`src/rtl/pipeline_stall_controller.sv`:
```
// Pipeline hazard/stall controller: load-use interlock, branch flush, memory wait,
// multi-cycle MULT/DIV HI/LO interlock and halt with drain of an in-flight multiply/divide.
module pipeline_stall_controller #(
  parameter int unsigned MULT_CYCLES = 4,
  parameter int unsigned DIV_CYCLES  = 32
) (
  input  logic        clk,
  input  logic        reset,
  input  logic        memory_wait,
  input  logic        load_use_hazard,
  input  logic        branch_taken_decode,
  input  logic        muldiv_start_execute,
  input  logic        muldiv_is_div,
  input  logic        using_HI_LO_decode,
  input  logic        HALT_execute,
  output logic        stall_fetch,
  output logic        stall_decode,
  output logic        stall_execute,
  output logic        clear_fetch_decode,
  output logic        clear_decode_execute,
  output logic        muldiv_busy,
  output logic        halted,
  output logic [31:0] stall_cycle_count
);

  typedef enum logic [1:0] {
    StIdle   = 2'd0,
    StMuldiv = 2'd1,
    StDrain  = 2'd2,
    StHalted = 2'd3
  } state_e;

  localparam logic [5:0] MultLoad = 6'(MULT_CYCLES - 1);
  localparam logic [5:0] DivLoad  = 6'(DIV_CYCLES - 1);

  state_e      state_q, state_d;
  logic [5:0]  cnt_q, cnt_d;
  logic [31:0] count_q;
  logic        halt_req;
  logic        cnt_done;

  // A halt only takes effect once memory has released the pipeline.
  assign halt_req = HALT_execute & ~memory_wait;
  assign cnt_done = (cnt_q == 6'd0);

  always_comb begin
    state_d = state_q;
    cnt_d   = cnt_q;
    unique case (state_q)
      StIdle: begin
        if (halt_req) begin
          state_d = StHalted;
        end else if (muldiv_start_execute && !memory_wait) begin
          state_d = StMuldiv;
          cnt_d   = muldiv_is_div ? DivLoad : MultLoad;
        end
      end
      StMuldiv: begin
        // Counting is independent of memory_wait; new starts are ignored.
        if (cnt_done) begin
          state_d = halt_req ? StHalted : StIdle;
        end else begin
          cnt_d = cnt_q - 6'd1;
          if (halt_req) begin
            state_d = StDrain;
          end
        end
      end
      StDrain: begin
        if (cnt_done) begin
          state_d = StHalted;
        end else begin
          cnt_d = cnt_q - 6'd1;
        end
      end
      StHalted: begin
        state_d = StHalted;
      end
      default: begin
        state_d = StIdle;
        cnt_d   = 6'd0;
      end
    endcase
  end

  always_ff @(posedge clk) begin
    if (!reset) begin
      state_q <= StIdle;
      cnt_q   <= 6'd0;
    end else begin
      state_q <= state_d;
      cnt_q   <= cnt_d;
    end
  end

  always_comb begin
    stall_fetch          = 1'b0;
    stall_decode         = 1'b0;
    stall_execute        = 1'b0;
    clear_fetch_decode   = 1'b0;
    clear_decode_execute = 1'b0;
    muldiv_busy          = (state_q == StMuldiv) || (state_q == StDrain);
    if (!reset) begin
      // Flush both front-end registers while held in reset.
      clear_fetch_decode   = 1'b1;
      clear_decode_execute = 1'b1;
      muldiv_busy          = 1'b0;
    end else if ((state_q == StHalted) || (state_q == StDrain)) begin
      stall_fetch   = 1'b1;
      stall_decode  = 1'b1;
      stall_execute = 1'b1;
    end else if (memory_wait) begin
      stall_fetch   = 1'b1;
      stall_decode  = 1'b1;
      stall_execute = 1'b1;
    end else if ((state_q == StMuldiv) && using_HI_LO_decode) begin
      stall_fetch          = 1'b1;
      stall_decode         = 1'b1;
      clear_decode_execute = 1'b1;
    end else if (load_use_hazard) begin
      stall_fetch          = 1'b1;
      stall_decode         = 1'b1;
      clear_decode_execute = 1'b1;
    end else if (branch_taken_decode) begin
      clear_fetch_decode = 1'b1;
    end
  end

  assign halted = (state_q == StHalted);

  // Saturating stall counter.
  always_ff @(posedge clk) begin
    if (!reset) begin
      count_q <= 32'd0;
    end else if (stall_fetch && (count_q != 32'hFFFF_FFFF)) begin
      count_q <= count_q + 32'd1;
    end
  end

  assign stall_cycle_count = count_q;

endmodule
```
`config.mk`:
```
export PLATFORM = asap7
export DESIGN_NAME = pipeline_stall_controller
export DESIGN_NICKNAME = d
export VERILOG_FILES = /design/src/rtl/pipeline_stall_controller.sv
export SDC_FILE = /design/constraint.sdc
export NUM_CORES = 1
export LEC_CHECK = 0
export ABC_AREA = 1
export BUFFER_PORTS_ARGS = -buffer_cell BUFx2_ASAP7_75t_R
export CORE_AREA = 1 1 12.4 12.6
export CORNER = WC
export CTS_BUF_LIST = BUFx4_ASAP7_75t_R BUFx8_ASAP7_75t_R
export DETAILED_ROUTE_END_ITERATION = 8
export DIE_AREA = 0 0 13.4 13.6
export PLACE_DENSITY = 0.64
export SETUP_SLACK_MARGIN = 5.0
export SYNTH_ARGS = -nofsm -noshare
export SYNTH_HDL_FRONTEND = slang
export SYNTH_SLANG_ARGS = --single-unit
```
`constraint.sdc`:
```
# times in ps, capacitances in fF
create_clock -name clk -period 510 [get_ports clk]
set_clock_uncertainty 20 [all_clocks]
set_input_delay 51 -clock clk [delete_from_list [all_inputs] [get_ports clk]]
set_output_delay 51 -clock clk [all_outputs]
set_load 0.5 [all_outputs]
```
Word level (Yosys, flattened, before mapping)
Cells that the tools add are included.

cells by class
  eq/ne operators = 10
  muxes and demuxes = 30
  bitwise logic cells = 2
  $add $sub $neg = 2
  reductions and logical operators = 12

operator list
  operator                 count
  $add A32 B1 Y32 const B  1
  $ne A32 B32 Y1 const B   1
  $mux W1                  18
  $mux W6                  3
  $mux W2                  6
  $pmux W6 S2              1
  $ne A2 B2 Y1 const B     4
  $pmux W2 S4              1
  $logic_not A6 Y1         1
  $ne A3 B3 Y1 const B     2
  $sub A6 B1 Y6 const B    1
  $mux W5                  1
  $eq A2 B2 Y1 const B     2
  $reduce_and A4 Y1        1
  $logic_and A1 B1 Y1      3
  $reduce_and A3 Y1        1
  $eq A2 B1 Y1 const B     1
  $logic_not A2 Y1         1
  $logic_or A1 B1 Y1       2
  $reduce_bool A2 Y1       1
  $reduce_or A2 Y1         1
  $and A1 B1 Y1            1
  $logic_not A1 Y1         1
  $not A1 Y1               1

word-level totals
  bits in registers = 40
  input port bits = 9
  word-level logic and storage cells = 59
  output and inout bits = 39

Logic depth before layout (Yosys ltp)
Gate-level depths: netlist (run 1).

  depth after elaboration = 7
  gate-level depth with buffers = 10
  mapped depth without buffers = 9

Worst setup path before layout (run 1)
Ideal clock, no wire load.

  path kind = reg2reg
  start point = reg count_q[4], in the netlist stall_cycle_count[4]
  end point = reg count_q[20], in the netlist stall_cycle_count[20]
  period minus slack after synthesis = 427.8 ps
  data required time = 460.0 ps
  path slack = 82.2 ps
  library setup time = 30.0 ps
  path buffers = 1
  data arrival time = 377.8 ps
  cell stages (with the launch flop) = 9
  cell sequence = DFFHQNx1 > NOR2x2 > NAND2x1 > NOR2x2 > AND2x2 > NAND2x2 > BUFx4f > AOI21x1 > NOR2x1

on the way
  word-level cells in the longest chain between the ends = 2
  elaborated cells on any way between the ends = 3
  classes of those cells = add/sub (1); eq/ne (1); reduce/logical (1)

RTL lines
  item                                                                     line  RTL
  start: declaration                                                       38    logic [31:0] count_q;
  start signal: assignment                                                 136   count_q <= count_q + 32'd1;
  parallel branches: the longest is 2 deep, another holds $add A32 B1 Y32  n/a

Several ways; the timed one is not identified.
A chain may end at the register's enable or synchronous reset.

Final worst setup path (run 1)
  start point = reg count_q[27], in the netlist stall_cycle_count[27]
  end point = reg count_q[25], in the netlist stall_cycle_count[25]

on the way
  word-level cells in the longest chain between the ends = 2

RTL lines
  item                 line  RTL
  $ne A32 B32 Y1       135   end else if (stall_fetch && (count_q != 32'hFFFF_FFFF)) begin
  $logic_and A1 B1 Y1  135

No other way between the ends.

==> results.txt, run 1 <==
PnR worst setup slack -> 30.87 ps
total stage count of the critical path -> 9
Relative slew margins -> 32.97%
endpoint required time on the critical path -> 547 ps
most common cell after layout, fill and taps aside -> NOR2x1
Residual DRC -> 0
Highest Clock Rate -> 2087 MHz
dpl hpwl -> 804.5 um
pre-CTS setup slack -> 36.74 ps
fraction of the yosys area taken by sequential cells -> 24.70%
Finish-stage setup viols -> 0
Pwr Total -> 0.0002113 W
top metal layer carrying routed signals -> M5
Chip Height -> 13.60 um
latest clock arrival within the worst-skew pair -> 84 ps
effective utilization at floorplan -> 36.72%
Slew Viols, Final -> 0
average cell area after synthesis -> 0.1111 um^2
max-cap check violation count -> 0
mean routed wirelength per cell -> 1.708 um
worst-margin pin slew -> 214.5 ps
Gate power share -> 36.9%
cells along the critical path -> NOR2x1, NAND2x2, NOR2x1, NAND2x1, INVx2, AOI21x1, BUFx2, OAI21x1, AOI21x1
fill count -> 718
via count of the first global-routing pass -> 3,372
Synth Register Bits -> 40
source of the worst hold timing path -> muldiv_is_div
register clock-pin slew on the reported worst setup and hold paths -> 42 ps
clock tree from TritonCTS -> built
kind of start point of the critical path -> flop
die width -> 13.40 um
leakage power -> 618.7 nW
Worst R2R Setup Slack -> 31 ps
Critical Path Fanout Max -> 6
Sw Pwr -> 0.00007777 W
mapped cell area -> 47.23 um^2
largest net degree at the start of global routing -> 29
Switching Fraction -> 36.81%
endpoint with the worst hold slack -> cnt_q[3]$_SDFFE_PN0P_
Clock Root Buffer -> BUFx4
Yosys warnings -> 1
number of rows in the core area -> 42
worst supply voltage drop on vdd -> 1842 uV
critical path class -> reg -> reg
worst r2r path cells -> 9
aggregate routed wire length -> 982 um
part of the power in the clock network -> 20.2%
highest-count cells in the layout ignoring fill and taps -> 95 x NOR2x1, 73 x NAND2x1, 70 x BUFx2
final core utilization -> 42.36%
part of the power in registers -> 42.9%
number of CTS-inserted buffers -> 5
first-pass iteration count of the detailed router -> 2
number of diodes -> 0
number of cells in the finished layout apart from fillers -> 575
number of ports placed on the die boundary -> 48
weighted congestion reported at the end of routability-driven placement -> 0.6092
initial drt markers -> 43
Congestion Overflow GR -> 0
count of nets after finishing -> 499
M3 wirelength from detailed routing -> 495 um
sum of M4 wire segment lengths after detailed routing -> 83 um
total internal power -> 0.0001329 W
core box area -> 128.6 um^2
maximum level of the CTS H-tree -> 2
shortest clock period the worst path allows after layout -> 479.1 ps
Reg2Reg Launch Point -> stall_cycle_count[27]$_SDFFE_PN0P_
wire length of the first global-routing pass -> 1.601 mm
category of cells accounting for the largest share of critical-path delay -> simple AND/OR/NAND/NOR gates
data arrival at the endpoint of the critical path -> 516 ps
GR Util All Layers -> 6.949%
result of the run -> finished, final reports clean
Die Outline Area -> 182.2 um^2
Gate Count Post-Synth -> 425
cell total after placement -> 561
ANT nets after route -> 0
Min-Delay Path Depth -> 5
category of the worst setup path capture point -> flop
signed area change from the synthesized netlist to the final layout -> 15.34%
Critical R2R Capture -> stall_cycle_count[25]$_SDFFE_PN0P_
distinct cell type count after synthesis -> 26
delay of the slowest cell on the worst path -> 108 ps
power per standard cell area -> 3879 mW/mm^2
count of endpoints failing hold in the final timing report -> 0
via count -> 3,453
post-detailed-route via-to-cell ratio -> 6.005
Crit-path slowest cell -> DFFHQNx1
Sink Count -> 40
fraction of layout instances using a drive strength above 1 -> 25.46%
routed length on M2 -> 377 um
unrepaired setup endpoints after global routing -> no
Synthesized Nets -> 434
count of port buffers added during placement -> 47
number of buffers and inverters on the critical path -> 2
worst hold path type -> in -> reg
worst-case clock buffer depth -> 2
final period utilization -> 93.95%
setup TNS after final layout -> 0 ps
-- synth_stat cells, drive strengths merged --
cell type | n | area share, %
DFFHQN | 40 | 25
AOI22 | 1 | 0.31
OA211 | 1 | 0.25
XOR2 | 4 | 1.4
NAND2 | 76 | 14
INV | 54 | 5.1
AO21 | 17 | 3.1
AND3 | 4 | 0.74
AND2 | 23 | 4.3
AND4 | 1 | 0.22
AOI21 | 45 | 11
OR3 | 1 | 0.19
NAND3 | 5 | 1.7
AOI211 | 1 | 0.37
OR2 | 1 | 0.19
NOR3 | 8 | 2.7
NOR2 | 102 | 20
OAI21 | 25 | 6.2
BUF | 14 | 2.8
OA21 | 2 | 0.43
-- state kept, by name (all words and copies together), names as in the netlist --
name	flops
stall_cycle_count	32
cnt_q	6
state_q	2
-- cells by family (layout without fill, tap and decap cells) --
group | count (synthesis) | count (layout) | share of synthesized area [%]
buf+inv | 68 | 134 | 7.935
compound gates | 92 | 92 | 21.80
simple gates | 221 | 221 | 44.21
flops | 40 | 40 | 24.70
xor+xnor | 4 | 4 | 1.358
-- layer usage --
layer	global-route usage, %	up-vias
M5	1.702	0
M1	-	1451
M3	14.66	141
M7	0	-
M2	14.71	1832
M6	0	0
M4	2.527	29
-- power groups by stage --
stage                     sequential [W]  combinational (W)  clock (W)
after floorplan                0.0000942          0.0000684          0
after global placement         0.0000938          0.0000760          0
after detailed placement       0.0000940          0.0000770          0
after CTS                      0.0000908          0.0000777  0.0000436
after global routing           0.0000915          0.0000829  0.0000456
final                          0.0000907          0.0000780  0.0000426
-- stage by stage --
step                      hold slack [ps]  cell area, um^2
final                               20.07            54.47
after global routing                21.60            54.47
after CTS                           18.41            54.18
after detailed placement            60.11            53.25
after global placement              58.10            53.25
after floorplan                     55.76            47.22
-- worst register-to-register path, delay by kind of cell, from the launching register on --
kind                   cells  stage delay (ps)
buffers and inverters      2               91
DFF                        1              108
AOI/OAI and AO/OA          3               90
and+or+nand+nor            4              145
-- worst max path at each step --
stage,startpoint,to,slack (ps)
global route,state_q[0]$_SDFFE_PN0P_,stall_decode,12
global placement,stall_cycle_count[24]$_SDFFE_PN0P_,stall_cycle_count[12]$_SDFFE_PN0P_,43
finish,stall_cycle_count[27]$_SDFFE_PN0P_,stall_cycle_count[25]$_SDFFE_PN0P_,31
detailed placement,stall_cycle_count[24]$_SDFFE_PN0P_,stall_cycle_count[12]$_SDFFE_PN0P_,37
CTS,state_q[1]$_SDFFE_PN0P_,clear_fetch_decode,11
floorplan,stall_cycle_count[4]$_SDFFE_PN0P_,stall_cycle_count[20]$_SDFFE_PN0P_,82
-- area by class of cell --
class / count / area (um^2) / area share [%]
clock inverters: 3 / 0.2187 / 0.4015
flip-flops and latches: 40 / 11.66 / 21.41
inverters: 54 / 2.420 / 4.443
repair buffers: 72 / 5.395 / 9.904
well taps: 84 / 2.449 / 4.497
clock buffers: 5 / 0.5103 / 0.9368
multi-input cells: 317 / 31.81 / 58.40
-- what timing repair did --
| item | in CTS | in global routing |
|---|---|---|
| endpoints found under the setup margin | 1 | 1 |
| hold buffers | 0 | 0 |
| resized for setup | 3 | 0 |
| setup buffers | 2 | 4 |
| gates cloned | 0 | 0 |
(Power assumes the default switching activity.)
==> inputs of run 2 (changes only) <==
Settings changed: ABC_AREA 1 to 0, CORE_AREA 1 1 12.4 12.6 to 1 1 10.5 10.7, DIE_AREA 0 0 13.4 13.6 to 0 0 11.5 11.7.
==> results.txt, run 2 <==
result of the run -> finished, final reports clean (unchanged)
Slew Viols, Final -> 0 (unchanged)
Highest Clock Rate -> 1994 MHz (was 2087 MHz)
delay of the slowest cell on the worst path -> 88 ps (was 108 ps)
effective utilization at floorplan -> 35.84% (was 36.72%)
maximum level of the CTS H-tree -> 2 (unchanged)
portion of synthesized cell area occupied by the leading cell type -> 36.45% (was 24.70%)
wire length of the first global-routing pass -> 1.067 mm (was 1.601 mm)
signed area change from the synthesized netlist to the final layout -> 23.55% (was 15.34%)
shortest clock period the worst path allows after layout -> 501.6 ps (was 479.1 ps)
clock tree from TritonCTS -> built (unchanged)
via count of the first global-routing pass -> 2,341 (was 3,372)
number of ports placed on the die boundary -> 48 (unchanged)
die width -> 11.50 um (was 13.40 um)
Chip Height -> 11.70 um (was 13.60 um)
Synth Register Bits -> 40 (unchanged)
average cell area after synthesis -> 0.1231 um^2 (was 0.1111 um^2)
number of CTS-inserted buffers -> 5 (unchanged)
number of diodes -> 0 (unchanged)
Gate Count Post-Synth -> 260 (was 425)
power per standard cell area -> 4069 mW/mm^2 (was 3879 mW/mm^2)
kind of start point of the critical path -> flop (unchanged)
final period utilization -> 98.35% (was 93.95%)
leakage power -> 523.7 nW (was 618.7 nW)
area leader, netlist -> DFFHQNx1 (unchanged)
fraction of the yosys area taken by sequential cells -> 36.45% (was 24.70%)
worst-case clock buffer depth -> 2 (unchanged)
post-cts repair resize count -> 0 (was 3)
Pwr Total -> 0.0001609 W (was 0.0002113 W)
top area cells in the synthesized netlist -> DFFHQNx1 36%, INVx1 5.5%, AND3x1 4.9%, OAI21x1 4.4%, OR3x1 4.4% (was DFFHQNx1 25%, NOR2x1 18%, NAND2x1 14%, AOI21x1 11%, OAI21x1 6.2%)
count of port buffers added during placement -> 47 (unchanged)
highest-count cells in the layout ignoring fill and taps -> 84 x BUFx2, 40 x INVx1, 40 x DFFHQNx1 (was 95 x NOR2x1, 73 x NAND2x1, 70 x BUFx2)
most common cell after layout, fill and taps aside -> BUFx2 (was NOR2x1)
ANT nets after route -> 0 (unchanged)
latest clock arrival within the worst-skew pair -> 80 ps (was 84 ps)
post-detailed-route via-to-cell ratio -> 6.177 (was 6.005)
count of endpoints failing hold in the final timing report -> 0 (unchanged)
number of rows in the core area -> 35 (was 42)
max-cap check violation count -> 0 (unchanged)
flip-flop cell with the highest count after synthesis -> DFFHQNx1 (unchanged)
via count -> 2,508 (was 3,453)
initial drt markers -> 59 (was 43)
worst hold path type -> in -> reg (unchanged)
largest net degree at the start of global routing -> 36 (was 29)
mean routed wirelength per cell -> 1.591 um (was 1.708 um)
Relative slew margins -> 36.51% (was 32.97%)
fraction of layout instances using a drive strength above 1 -> 41.67% (was 25.46%)
Crit-path slowest cell -> OR5x1 (was DFFHQNx1)
Congestion Overflow GR -> 0 (unchanged)
aggregate routed wire length -> 646 um (was 982 um)
worst-margin pin slew -> 203.2 ps (was 214.5 ps)
post-synthesis async set-or-reset flop share -> 0% (unchanged)
category of the worst setup path capture point -> flop (unchanged)
number of buffers and inverters on the critical path -> 0 (was 2)
Clock Root Buffer -> BUFx4 (unchanged)
dpl hpwl -> 496.2 um (was 804.5 um)
core box area -> 89.30 um^2 (was 128.6 um^2)
register clock-pin slew on the reported worst setup and hold paths -> 35 ps (was 42 ps)
cells along the critical path -> OR5x1, OR4x1, OR5x1, OR4x1, OR3x1, OAI21x1 (was NOR2x1, NAND2x2, NOR2x1, NAND2x1, INVx2, AOI21x1, BUFx2, OAI21x1, AOI21x1)
CTS Hold Buffers Added -> 0 (unchanged)
endpoint required time on the critical path -> 547 ps (about the same)
worst supply voltage drop on vdd -> 1293 uV (was 1842 uV)
weighted congestion reported at the end of routability-driven placement -> 0.5334 (was 0.6092)
Critical Path Fanout Max -> 4 (was 6)
Synthesized Nets -> 269 (was 434)
max FFs per register -> 32 (unchanged)
critical path class -> reg -> reg (unchanged)
Finish-stage setup viols -> 0 (unchanged)
Die Outline Area -> 134.6 um^2 (was 182.2 um^2)
GR Util All Layers -> 5.946% (was 6.949%)
unrepaired setup endpoints after global routing -> yes (was no)
Residual DRC -> 0 (unchanged)
worst hold slack -> 20.21 ps (was 20.07 ps)
category of cells accounting for the largest share of critical-path delay -> simple AND/OR/NAND/NOR gates (unchanged)
mapped cell area -> 32.00 um^2 (was 47.23 um^2)
first-pass iteration count of the detailed router -> 3 (was 2)
count of nets after finishing -> 345 (was 499)
Yosys warnings -> 1 (unchanged)
commonest cells in the netlist -> 40 x DFFHQNx1, 40 x INVx1, 18 x AND3x1 (was 95 x NOR2x1, 73 x NAND2x1, 50 x INVx1)
distinct cell type count after synthesis -> 34 (was 26)
Sink Count -> 40 (unchanged)
data arrival at the endpoint of the critical path -> 539 ps (was 516 ps)
==> run 2: changes by cell type in the layout (fill, tap and decap cells not counted), sizes merged, moves of 7 or more <==
cell / change
AND2: -12
OAI21: -13
NOR2: -96
AND3: +16
NOR3: -7
AOI21: -34
OR3: +15
OR5: +7
INV: -15
BUF: +13
OR4: +17
NAND2: -61
==> run 2: cell type report <==
cell class / instances / area (um^2)
tap: 70 / 2.041
clock buffer: 6 / 0.6124
inverter: 41 / 1.808
clock inverter: 1 / 0.05832
timing repair buffer: 84 / 6.124
fill: 490 / 49.76
multi-input combinational: 164 / 17.23
sequential: 40 / 11.66
==> run 2: where the power goes <==
group	total, W	leakage, nW	switching [W]	internal, W
Clock	0.0000397	10.6	0.0000226	0.0000170
Sequential	0.0000820	102	0.00000322	0.0000787
Combinational	0.0000392	411	0.0000187	0.0000201
==> run 2: what timing repair did <==
| item | 4_1_cts | 5_1_grt |
|---|---|---|
| setup buffers | 2 | 3 |
| pin swaps | 4 | 3 |
| endpoints found under the setup margin | 2 | 6 |
==> run 2: cells by family after synthesis <==
logic type	share of synthesized area, %
AOI/OAI and AO/OA	20.05
xor gates and xnor gates	3.007
buffers and inverters	9.704
DFF	36.45
and+or+nand+nor	30.80
==> run 2: final timing paths <==
check	start	endpoint	slack [ps]	cells past startpoint
setup / recovery	stall_cycle_count[16]$_SDFFE_PN0P_	stall_cycle_count[31]$_SDFFE_PN0P_	8	6
hold / removal	HALT_execute	state_q[1]$_SDFFE_PN0P_	20	3
setup reg to reg	stall_cycle_count[16]$_SDFFE_PN0P_	stall_cycle_count[31]$_SDFFE_PN0P_	8	6
hold reg to reg	cnt_q[5]$_SDFFE_PN0P_	cnt_q[5]$_SDFFE_PN0P_	59	1
==> run 2: worst reg2reg max path, delay by kind of cell, from the launching register on <==
| kind | cells | stage delay [ps] |
|---|---|---|
| compound gates | 1 | 15 |
| simple gates | 5 | 358 |
| flops | 1 | 85 |
==> run 2: metrics by stage <==
step | setup slack [ps] | cell area (um^2) | cells | util, % | setup TNS [ps]
6_report | 8.420 | 39.54 | 406 | 44.28 | 0
5_1_grt | -3.158 | 39.54 | 406 | 44.28 | -3.158
4_1_cts | 8.408 | 39.32 | 403 | 44.03 | 0
3_5_place_dp | 4.696 | 38.51 | 394 | 43.12 | 0
3_3_place_gp | 10.14 | 38.51 | 394 | 43.12 | 0
2_1_floorplan | -16.90 | 32.00 | 260 | - | -23.45
==> run 2: routing by layer <==
metal | track usage [%] | routed length [um] | vias to the layer above | share of wire [%]
M7 | 0 | 0 | - | 0
M6 | 0 | 0 | 0 | 0
M5 | 1.703 | 26 | 0 | 4.0
M4 | 2.175 | 57 | 34 | 8.8
M3 | 11.98 | 313 | 132 | 48
M2 | 13.11 | 248 | 1304 | 38
M1 | - | - | 1038 | -
==> inputs of run 3 (changes only) <==
Settings changed: REMOVE_ABC_BUFFERS set to 1.
==> results.txt, run 3 (same netlist as run 2, synthesis figures left out) <==
result of the run -> finished, final reports clean (unchanged)
final period utilization -> 98.10% (was 98.35%)
maximum level of the CTS H-tree -> 2 (unchanged)
leakage power -> 535.0 nW (was 523.7 nW)
unrepaired setup endpoints after global routing -> yes (unchanged)
highest-count cells in the layout ignoring fill and taps -> 90 x BUFx2, 40 x INVx1, 40 x DFFHQNx1 (was 84 x BUFx2, 40 x INVx1, 40 x DFFHQNx1)
number of CTS-inserted buffers -> 5 (unchanged)
shortest clock period the worst path allows after layout -> 500.3 ps (was 501.6 ps)
count of nets after finishing -> 352 (was 345)
worst supply voltage drop on vdd -> 1549 uV (was 1293 uV)
fraction of layout instances using a drive strength above 1 -> 42.57% (was 41.67%)
pre-CTS setup slack -> 2.432 ps (was 4.696 ps)
count of port buffers added during placement -> 47 (unchanged)
Clock Root Buffer -> BUFx4 (unchanged)
Slew Viols, Final -> 0 (unchanged)
Relative slew margins -> 36.10% (was 36.51%)
Critical Path Fanout Max -> 4 (unchanged)
kind of start point of the critical path -> flop (unchanged)
max FFs per register -> 32 (unchanged)
GR Util All Layers -> 5.993% (was 5.946%)
CTS Hold Buffers Added -> 0 (unchanged)
Worst R2R Setup Slack -> 10 ps (was 8 ps)
die width -> 11.50 um (unchanged)
Congestion Overflow GR -> 0 (unchanged)
number of cells in the finished layout apart from fillers -> 413 (was 406)
core box area -> 89.30 um^2 (unchanged)
worst-margin pin slew -> 204.5 ps (was 203.2 ps)
ANT nets after route -> 0 (unchanged)
data arrival at the endpoint of the critical path -> 539 ps (about the same)
count of endpoints failing hold in the final timing report -> 0 (unchanged)
effective utilization at floorplan -> 35.84% (unchanged)
setup TNS after final layout -> 0 ps (unchanged)
wire length of the first global-routing pass -> 1.066 mm (was 1.067 mm)
worst hold path type -> in -> reg (unchanged)
number of ports placed on the die boundary -> 48 (unchanged)
dpl hpwl -> 493.2 um (was 496.2 um)
mean routed wirelength per cell -> 1.610 um (was 1.591 um)
Chip Height -> 11.70 um (unchanged)
endpoint required time on the critical path -> 549 ps (was 547 ps)
initial drt markers -> 95 (was 59)
power per standard cell area -> 4019 mW/mm^2 (was 4069 mW/mm^2)
number of diodes -> 0 (unchanged)
routed length on M2 -> 282 um (was 248 um)
Die Outline Area -> 134.6 um^2 (unchanged)
M3 wirelength from detailed routing -> 299 um (was 313 um)
post-detailed-route via-to-cell ratio -> 6.169 (was 6.177)
PnR worst setup slack -> 9.688 ps (was 8.420 ps)
largest net degree at the start of global routing -> 36 (unchanged)
via count of the first global-routing pass -> 2,409 (was 2,341)
most common cell after layout, fill and taps aside -> BUFx2 (unchanged)
weighted congestion reported at the end of routability-driven placement -> 0.5388 (was 0.5334)
aggregate routed wire length -> 665 um (was 646 um)
Residual DRC -> 0 (unchanged)
latest clock arrival within the worst-skew pair -> 81 ps (was 80 ps)
Sink Count -> 40 (unchanged)
Highest Clock Rate -> 1999 MHz (was 1994 MHz)
number of rows in the core area -> 35 (unchanged)
first-pass iteration count of the detailed router -> 3 (unchanged)
final core utilization -> 44.95% (was 44.28%)
sum of M4 wire segment lengths after detailed routing -> 57 um (unchanged)
clock tree from TritonCTS -> built (unchanged)
register clock-pin slew on the reported worst setup and hold paths -> 34 ps (was 35 ps)
Pwr Total -> 0.0001613 W (was 0.0001609 W)
critical path class -> reg -> reg (unchanged)
cell total after placement -> 396 (was 394)
max-cap check violation count -> 0 (unchanged)
post-cts repair resize count -> 0 (unchanged)
signed area change from the synthesized netlist to the final layout -> 25.42% (was 23.55%)
Finish-stage setup viols -> 0 (unchanged)
via count -> 2,548 (was 2,508)
worst-case clock buffer depth -> 2 (unchanged)
category of the worst setup path capture point -> flop (unchanged)
## run 3: cell count changes in the layout (fill, tap and decap cells not counted)
cell    previous run  this run
NOR3x1             0         1
BUFx2             84        90
## run 3: timing repair
action	in CTS	in global routing
endpoints found under the setup margin	2	7
pin swaps	5	15
gates cloned	0	1
setup buffers	0	9
## run 3: power by group
| part | internal (W) | switching (W) |
|---|---|---|
| logic | 0.0000201 | 0.0000188 |
| clock network | 0.0000170 | 0.0000231 |
| registers | 0.0000786 | 0.00000308 |
| total | 0.000116 | 0.0000450 |
## run 3: final cells by class
class	instances	area (um^2)
inverter	41	1.808
timing repair buffer	90	6.561
sequential	40	11.66
fill	490	49.16
tap	70	2.041
clock buffer	6	0.6124
multi-input combinational	165	17.39
clock inverter	1	0.05832
## run 3: worst paths after layout
| kind | startpoint | endpoint | cells past startpoint |
|---|---|---|---|
| max | stall_cycle_count[19]$_SDFFE_PN0P_ | stall_cycle_count[31]$_SDFFE_PN0P_ | 6 |
| min | HALT_execute | state_q[1]$_SDFFE_PN0P_ | 3 |
| max reg2reg | stall_cycle_count[19]$_SDFFE_PN0P_ | stall_cycle_count[31]$_SDFFE_PN0P_ | 6 |
| min reg2reg | cnt_q[5]$_SDFFE_PN0P_ | cnt_q[5]$_SDFFE_PN0P_ | 1 |
## run 3: stage by stage
step | instance area [um^2] | hold WS, ps
after floorplan | 30.71 | 31.54
after global placement | 38.65 | 57.93
after detailed placement | 38.65 | 58.81
after CTS | 39.32 | 17.94
after global routing | 40.14 | 16.03
final | 40.14 | 19.12
## run 3: worst max-delay path, cell delays in order (launching register included)
cell	delay, ps
DFFHQNx1	84
OR5x1	91
OR4x1	63
OR5x1	73
OR4x1	72
OR3x1	60
OAI21x1	15
## run 3: routing by layer
metal	vias up	part of all wire, %	track usage [%]
M7	-	0	0
M6	0	0	0
M5	0	3.8	2.137
M4	27	8.6	1.969
M3	122	45	11.26
M2	1345	42	13.99
M1	1054	-	-
